<file path="src/rtl/mem_arb_pkg.sv">
// Shared types and constants for the memory bus arbiter and its round-robin picker.
// The package is also used by the lock-timeout logic that is enabled with
// MEM_ARB_LOCK_TIMEOUT_EN.
package mem_arb_pkg;

   // Transaction sequencer states.
   typedef enum logic [1:0] {
      ST_IDLE   = 2'd0,
      ST_ACCESS = 2'd1,
      ST_ACK    = 2'd2,
      ST_LOCKED = 2'd3
   } arb_state_e;

   // Number of cycles a locked owner may sit in IDLE-LOCKED before it is evicted.
   localparam logic [7:0] LOCK_TIMEOUT = 8'd255;

   // Requester index width. It is never zero, so a single requester still has a 1-bit index.
   function automatic int unsigned idx_width(input int unsigned n);
      return (n > 1) ? $clog2(n) : 1;
   endfunction

endpackage

</file>
<file path="src/rtl/rr_pick.sv">
// Combinational round-robin picker. It selects the first set request, searching
// upward from ptr_i and wrapping at N. The I/O port arbiter reuses this block.
module rr_pick
   import mem_arb_pkg::*;
#(
   parameter int unsigned N  = 4,
   parameter int unsigned IW = idx_width(N)
) (
   input  logic [N-1:0]  req_i,
   input  logic [IW-1:0] ptr_i,
   output logic [N-1:0]  gnt_o,
   output logic [IW-1:0] idx_o,
   output logic          valid_o
);

   // Index of the k-th candidate, counted from the pointer with wrap.
   function automatic logic [IW-1:0] slot(input logic [IW-1:0] p, input int k);
      int s;
      s = (int'(p) + k) % int'(N);
      return IW'(s);
   endfunction

   // Priority-rotate search: the first hit wins and later candidates are masked.
   always_comb begin
      // NOTE: every output gets a default before the loop so that no path leaves it unassigned (no latch).
      gnt_o   = '0;
      idx_o   = '0;
      valid_o = 1'b0;
      for (int k = 0; k < int'(N); k++) begin
         if (!valid_o && req_i[slot(ptr_i, k)]) begin
            valid_o               = 1'b1;
            gnt_o[slot(ptr_i, k)] = 1'b1;
            idx_o                 = slot(ptr_i, k);
         end
      end
   end

endmodule

</file>
<file path="src/rtl/mem_bus_arbiter.sv">
// Round-robin arbiter that shares one RAM port between NUM_REQ requesters.
// Each access runs IDLE -> ACCESS -> ACK. A requester can hold a bus lock so that
// it can perform atomic read-modify-write sequences.
// Define MEM_ARB_LOCK_TIMEOUT_EN to add a 255-cycle lock watchdog and the lock_err_o port.
module mem_bus_arbiter
   import mem_arb_pkg::*;
#(
   parameter int unsigned NUM_REQ = 4,
   parameter int unsigned AW      = 8,
   parameter int unsigned DW      = 8
) (
   input  logic                  clk_i,
   input  logic                  reset_ni,
   input  logic [NUM_REQ-1:0]    req_i,
   input  logic [NUM_REQ-1:0]    req_we_i,
   input  logic [NUM_REQ-1:0]    req_lock_i,
   input  logic [NUM_REQ*AW-1:0] req_addr_i,
   input  logic [NUM_REQ*DW-1:0] req_wdata_i,
   output logic [NUM_REQ-1:0]    gnt_o,
   output logic [NUM_REQ-1:0]    ack_o,
   output logic [DW-1:0]         rdata_o,
   output logic [AW-1:0]         mem_addr_o,
   output logic [DW-1:0]         mem_wdata_o,
   output logic                  mem_we_o,
   output logic                  mem_en_o,
   input  logic [DW-1:0]         mem_rdata_i
`ifdef MEM_ARB_LOCK_TIMEOUT_EN
   ,
   output logic                  lock_err_o
`endif
);

   localparam int unsigned IW = idx_width(NUM_REQ);

   arb_state_e          state_q;
   logic [NUM_REQ-1:0]  gnt_q;
   logic [NUM_REQ-1:0]  ack_q;
   logic [DW-1:0]       rdata_q;
   logic [AW-1:0]       mem_addr_q;
   logic [DW-1:0]       mem_wdata_q;
   logic                mem_we_q;
   logic                mem_en_q;
   logic                txn_we_q;
   logic [IW-1:0]       rr_ptr_q;
   logic [IW-1:0]       owner_q;
   logic [IW-1:0]       rr_next_d;

   logic [NUM_REQ-1:0]  pick_gnt;
   logic [IW-1:0]       pick_idx;
   logic                pick_valid;

   logic [IW-1:0]       sel_idx;
   logic                sel_we;
   logic [AW-1:0]       sel_addr;
   logic [DW-1:0]       sel_wdata;
   logic                owner_req;
   logic                owner_lock;

`ifdef MEM_ARB_LOCK_TIMEOUT_EN
   logic [7:0]          lock_cnt_q;
   logic                lock_err_q;
`endif

   rr_pick #(
      .N  (NUM_REQ),
      .IW (IW)
   ) u_rr_pick (
      .req_i   (req_i),
      .ptr_i   (rr_ptr_q),
      .gnt_o   (pick_gnt),
      .idx_o   (pick_idx),
      .valid_o (pick_valid)
   );

   // The pointer moves one past the owner that is leaving, so that owner drops to lowest priority.
   assign rr_next_d = (owner_q == IW'(NUM_REQ - 1)) ? '0 : owner_q + 1'b1;

   // Mux the request fields of the requester that will own the next access, and the owner's req/lock levels.
   always_comb begin
      sel_idx    = (state_q == ST_IDLE) ? pick_idx : owner_q;
      sel_we     = 1'b0;
      sel_addr   = '0;
      sel_wdata  = '0;
      owner_req  = 1'b0;
      owner_lock = 1'b0;
      for (int i = 0; i < int'(NUM_REQ); i++) begin
         if (sel_idx == IW'(i)) begin
            sel_we    = req_we_i[i];
            sel_addr  = req_addr_i[i*AW +: AW];
            sel_wdata = req_wdata_i[i*DW +: DW];
         end
         if (owner_q == IW'(i)) begin
            owner_req  = req_i[i];
            owner_lock = req_lock_i[i];
         end
      end
   end

   // Transaction sequencer. All bus outputs are registered in this block.
   always_ff @(posedge clk_i or negedge reset_ni) begin
      if (!reset_ni) begin
         // NOTE: reset clears every output register at once, so a transaction aborted by reset never produces an ack.
         state_q     <= ST_IDLE;
         gnt_q       <= '0;
         ack_q       <= '0;
         rdata_q     <= '0;
         mem_addr_q  <= '0;
         mem_wdata_q <= '0;
         mem_we_q    <= 1'b0;
         mem_en_q    <= 1'b0;
         txn_we_q    <= 1'b0;
         rr_ptr_q    <= '0;
         owner_q     <= '0;     // owner_q is meaningful only outside ST_IDLE
`ifdef MEM_ARB_LOCK_TIMEOUT_EN
         lock_cnt_q  <= '0;
         lock_err_q  <= 1'b0;
`endif
      end else begin
         // NOTE: non-blocking assignments throughout; every register updates from pre-edge values.
         ack_q <= '0;
`ifdef MEM_ARB_LOCK_TIMEOUT_EN
         lock_err_q <= 1'b0;
`endif
         case (state_q)
            ST_IDLE: begin
               if (pick_valid) begin
                  gnt_q       <= pick_gnt;
                  owner_q     <= pick_idx;
                  mem_en_q    <= 1'b1;
                  mem_we_q    <= sel_we;
                  mem_addr_q  <= sel_addr;
                  mem_wdata_q <= sel_wdata;
                  txn_we_q    <= sel_we;
                  state_q     <= ST_ACCESS;
               end
            end
            ST_ACCESS: begin
               mem_en_q <= 1'b0;
               mem_we_q <= 1'b0;
               ack_q    <= gnt_q;
               state_q  <= ST_ACK;
            end
            ST_ACK: begin
               if (!txn_we_q) begin
                  rdata_q <= mem_rdata_i;
               end
               if (owner_lock) begin
                  state_q <= ST_LOCKED;
`ifdef MEM_ARB_LOCK_TIMEOUT_EN
                  lock_cnt_q <= '0;
`endif
               end else begin
                  rr_ptr_q <= rr_next_d;
                  gnt_q    <= '0;
                  state_q  <= ST_IDLE;
               end
            end
            ST_LOCKED: begin
               if (owner_req) begin
                  mem_en_q    <= 1'b1;
                  mem_we_q    <= sel_we;
                  mem_addr_q  <= sel_addr;
                  mem_wdata_q <= sel_wdata;
                  txn_we_q    <= sel_we;
                  state_q     <= ST_ACCESS;
               end else if (!owner_lock) begin
                  rr_ptr_q <= rr_next_d;
                  gnt_q    <= '0;
                  state_q  <= ST_IDLE;
               end
`ifdef MEM_ARB_LOCK_TIMEOUT_EN
               else if (lock_cnt_q == LOCK_TIMEOUT - 8'd1) begin
                  rr_ptr_q   <= rr_next_d;
                  gnt_q      <= '0;
                  lock_err_q <= 1'b1;
                  state_q    <= ST_IDLE;
               end else begin
                  lock_cnt_q <= lock_cnt_q + 8'd1;
               end
`endif
            end
            default: state_q <= ST_IDLE;
         endcase
      end
   end

   // RAM read data is valid during the ACK cycle. It is passed through in that cycle and held afterwards.
   assign rdata_o     = (state_q == ST_ACK && !txn_we_q) ? mem_rdata_i : rdata_q;
   assign gnt_o       = gnt_q;
   assign ack_o       = ack_q;
   assign mem_addr_o  = mem_addr_q;
   assign mem_wdata_o = mem_wdata_q;
   assign mem_we_o    = mem_we_q;
   assign mem_en_o    = mem_en_q;
`ifdef MEM_ARB_LOCK_TIMEOUT_EN
   assign lock_err_o  = lock_err_q;
`endif

endmodule

</file>
<file path="config.mk">
export PLATFORM = ihp-sg13g2
export DESIGN_NAME = mem_bus_arbiter
export DESIGN_NICKNAME = d
export VERILOG_FILES = /design/src/rtl/mem_arb_pkg.sv /design/src/rtl/rr_pick.sv /design/src/rtl/mem_bus_arbiter.sv
export SDC_FILE = /design/constraint.sdc
export NUM_CORES = 1
export LEC_CHECK = 0
export ABC_AREA = 1
export BUFFER_PORTS_ARGS = -buffer_cell sg13g2_buf_2
export CAP_MARGIN = 20
export CORE_MARGIN = 20
export CORE_UTILIZATION = 30
export DETAILED_ROUTE_END_ITERATION = 8
export GPL_TIMING_DRIVEN = 0
export PLACE_DENSITY_LB_ADDON = 0.12
export SLEW_MARGIN = 5
export SYNTH_ARGS = -nofsm -noshare
export SYNTH_HDL_FRONTEND = slang
export SYNTH_SLANG_ARGS = --single-unit
</file>
<file path="constraint.sdc">
create_clock -name clk_i -period 2.55 [get_ports clk_i]
set_clock_uncertainty 0.15 [all_clocks]
set_input_delay 0.255 -clock clk_i [delete_from_list [all_inputs] [get_ports clk_i]]
set_output_delay 0.255 -clock clk_i [all_outputs]
set_load 0.01 [all_outputs]
</file>
==> summary.md <==
| Metric | Value |
|---|---|
| Metal2 WL | 6720 um |
| Pre-Repair DR Iteration Count | 4 |
| CTS Root Cell | buf_4 |
| IO Count | 120 |
| Max Clock Freq | 0.428 GHz |
| GRT overflow | 0 |
| Worst EP arrival | 2290 ps |
| DRT iter0 DRCs | 143 |
| Top Metal Used | Metal4 |
| Fin nets | 591 |
| CP peak stage delay | 280 ps |
| Crit path cell chain | buf_8 > buf_1 > nand2_1 > nand2_1 > nand2_2 > nor2_1 > nand3_1 > nand3_1 > nand2_2 > nor2_2 > buf_8 > buf_1 > nand2_1 > nand3_1 > nor2b_1 > nor2_1 |
| Clock sinks | 41 |
| Number of routed nets with antenna violations | 0 |
| Min Tclk post-route | 2340 ps |
| CTS clk-pin slew, worst paths | 50 ps |
| Syn_nets | 440 |
| Mux share of post-synthesis cell area | 3.09% |
| Count of final max-slew check failures | 0 |
| Xor and xnor area share after synthesis | 0.619% |
| Storage element area | 0.00201 mm^2 |
| Crit start category | flip-flop |
| Min-Delay Path Depth | 2 |
| Largest family of logic cells by synthesized area | simple AND/OR/NAND/NOR gates |
| RSZ-0062 raised after global routing | false |
| GRT Util Overall | 6.68% |
| Post-synth cell types | 25 |
| CP Max Fanout | 8 |
| Fin. Hold Viols | 0 |
| Post-Syn Instances | 354 |
| Slack of the worst reg-to-reg path | 210 ps |
| Yosys warns | 1 |
| Gpl congestion | 0.600 |
| Cell area after layout | 0.00609 mm^2 |
| Placed inst area | 0.00591 mm^2 |
| Skew-Pair Late Insertion Delay | 230 ps |
| Slew margin rel. | 90.1% |
| Maximum level of the CTS H-tree | 3 |
| Vias per inst | 5.25 |
| Worst setup EP type | flip-flop |
| Reg2reg path depth | 16 |
| Die width | 165 um |
| Total negative slack | 0 ps |
| Final core occ | 40.4% |
| Port Buffer Count | 119 |
| Placed Cells | 492 |
| DR WL Metal4 | 274 um |
| Synth Area per Inst | 13.3 um^2 |
| Setup crit start | rr_ptr_q[0]$_DFFE_PN0P_ |
| Area of the multi-input gates | 0.00234 mm^2 |
| Total CTS buffers | 9 |
| Cell area after synthesis | 0.00469 mm^2 |
| First-pass GRT wire length | 19,800 um |
| Vias in the first global route | 2,955 |
| Max-fanout violation count | 0 |
| Num rows | 32 |
| # hold bufs at CTS | 0 |
| Post-synthesis simple-gate area fraction | 38.6% |
| Chip Height | 165 um |
| Reg2reg end | mem_wdata_o[5]$_DFFE_PN0P_ |
| Tapcell Cnt | 0 |
| Post-synthesis register bit count | 41 |
| Layout Area Growth over Synthesis | 29.9% |
| Compound-Gate Fraction of Synth Area | 7.50% |
| Non-filler cells, final | 510 |
| Residual DRC | 0 |
| Critical Path Sink | mem_wdata_o[5]$_DFFE_PN0P_ |
| Seq/Total Area, Yosys | 42.8% |
| Setup CP Type | flip-flop to flip-flop |
| Inserted Diodes | 0 |
| Die ar. | 0.0272 mm^2 |
| Share of cells above drive strength 1 | 30.0% |
| Status | finished, final reports clean |
| Initial cell density of the core | 31.1% |
| Metal3 WL | 6130 um |
| Total Routed Length | 13,100 um |
| Tcrit/Tclk final | 91.7% |
| WL/cell | 25.7 um |
| Highest-delay cell along the critical path | dfrbpq_1 |
| Vias | 2,675 |
| Reg-to-reg critical path startpoint | rr_ptr_q[0]$_DFFE_PN0P_ |
| Least-Margin Pin Slew | 249 ps |
| Core area | 0.0151 mm^2 |
| Max Root-Sink Buffers | 2 |
| Largest net degree at the start of global routing | 9 |
| Fillcell total | 1,035 |
| TritonCTS clock tree | built |
| Type of the tightest min-delay check | input pin to flip-flop |
| Dominant synthesized flop cell | dfrbpq_1 |
| Max-cap viol count | 0 |
| Final setup fails | 0 |
| Crit path required time | 2510 ps |
| Antenna violations before repair | 0 |
| Placed wire-length estimate | 10,900 um |
-- worst max-delay path, delay by kind of cell, from the launching register on --
family / cells / cell delay, ps
AND/OR/NAND/NOR: 12 / 1180
buffers and inverters: 4 / 620
flip-flops: 1 / 280
-- layer usage --
metal,vias to the layer above,global-route usage [%]
Metal5,-,0
Metal1,1480,-
Metal2,1161,15.5
Metal4,0,0.152
Metal3,34,11.5
-- state kept, by name (all words and copies together), names as in the netlist, 2 cells and up --
register / count
ack_o: 4
gnt_o: 4
mem_addr_o: 8
mem_wdata_o: 8
owner_q: 2
rdata_q: 8
rr_ptr_q: 2
state_q: 2
-- cell usage in the layout (no fill, tap or decap), types with 8 or more instances in the layout --
cell,synthesis,layout
a21oi_1,20,20
buf_1,2,22
buf_2,3,123
buf_4,1,10
dfrbpq_1,41,41
inv_1,29,36
mux2_1,8,8
nand2_1,88,88
nand3_1,46,46
nor2_1,47,47
nor2_2,8,8
nor2b_1,19,19
o21ai_1,15,15
-- cells by family after synthesis --
| kind of cell | Yosys count |
|---|---|
| compound gates | 38 |
| xor+xnor | 2 |
| buf+inv | 42 |
| flops | 41 |
| mux | 8 |
| simple gates | 223 |
-- cell type report --
| type | count | share of cell area (%) |
|---|---|---|
| Buffer | 11 | 2.86 |
| Clock buffer | 9 | 2.14 |
| Clock inverter | 7 | 0.625 |
| Inverter | 31 | 2.83 |
| Multi-Input combinational cell | 271 | 38.3 |
| Sequential cell | 41 | 33.0 |
| Timing Repair Buffer | 140 | 20.2 |
-- through the flow --
| stage | hold WS, ps | worst slack (ps) |
|---|---|---|
| 2_1_floorplan | 119 | 973 |
| 3_3_place_gp | 130 | 637 |
| 3_5_place_dp | 130 | 180 |
| 4_1_cts | 68.6 | 157 |
| 5_1_grt | 61.3 | 2.89 |
| 6_report | 85.3 | 213 |
-- cell usage after synthesis, drive strengths merged (2+ instances only) --
master | n | area [um^2]
mux2 | 8 | 145
nor2b | 19 | 172
buf | 11 | 174
a21oi | 20 | 181
nand2 | 93 | 693
inv | 31 | 172
nor2 | 55 | 428
nor3 | 6 | 54.4
nand3 | 46 | 417
a22oi | 2 | 21.7
o21ai | 15 | 136
dfrbpq | 41 | 2010
-- how the worst min path moves through the flow --
| stage | startpoint | end | slack [ps] |
|---|---|---|---|
| 2_1_floorplan | txn_we_q$_DFFE_PN0P_ | txn_we_q$_DFFE_PN0P_ | 120 |
| 3_3_place_gp | txn_we_q$_DFFE_PN0P_ | txn_we_q$_DFFE_PN0P_ | 130 |
| 3_5_place_dp | gnt_o[2]$_DFFE_PN0P_ | ack_o[2]$_DFF_PN0_ | 130 |
| 4_1_cts | mem_rdata_i[5] | rdata_q[5]$_DFFE_PN0P_ | 70 |
| 5_1_grt | mem_rdata_i[5] | rdata_q[5]$_DFFE_PN0P_ | 60 |
| 6_report | mem_rdata_i[5] | rdata_q[5]$_DFFE_PN0P_ | 90 |
-- timing repair --
| item | 4_1_cts | 5_1_grt |
|---|---|---|
| gates resized for setup | 0 | 1 |
| setup buffers | 0 | 2 |
| setup endpoints to repair | 0 | 11 |
Power is left out: the tool's default activity adds up to more than one toggle a clock period on the data nets, which glitch-free logic cannot reach.
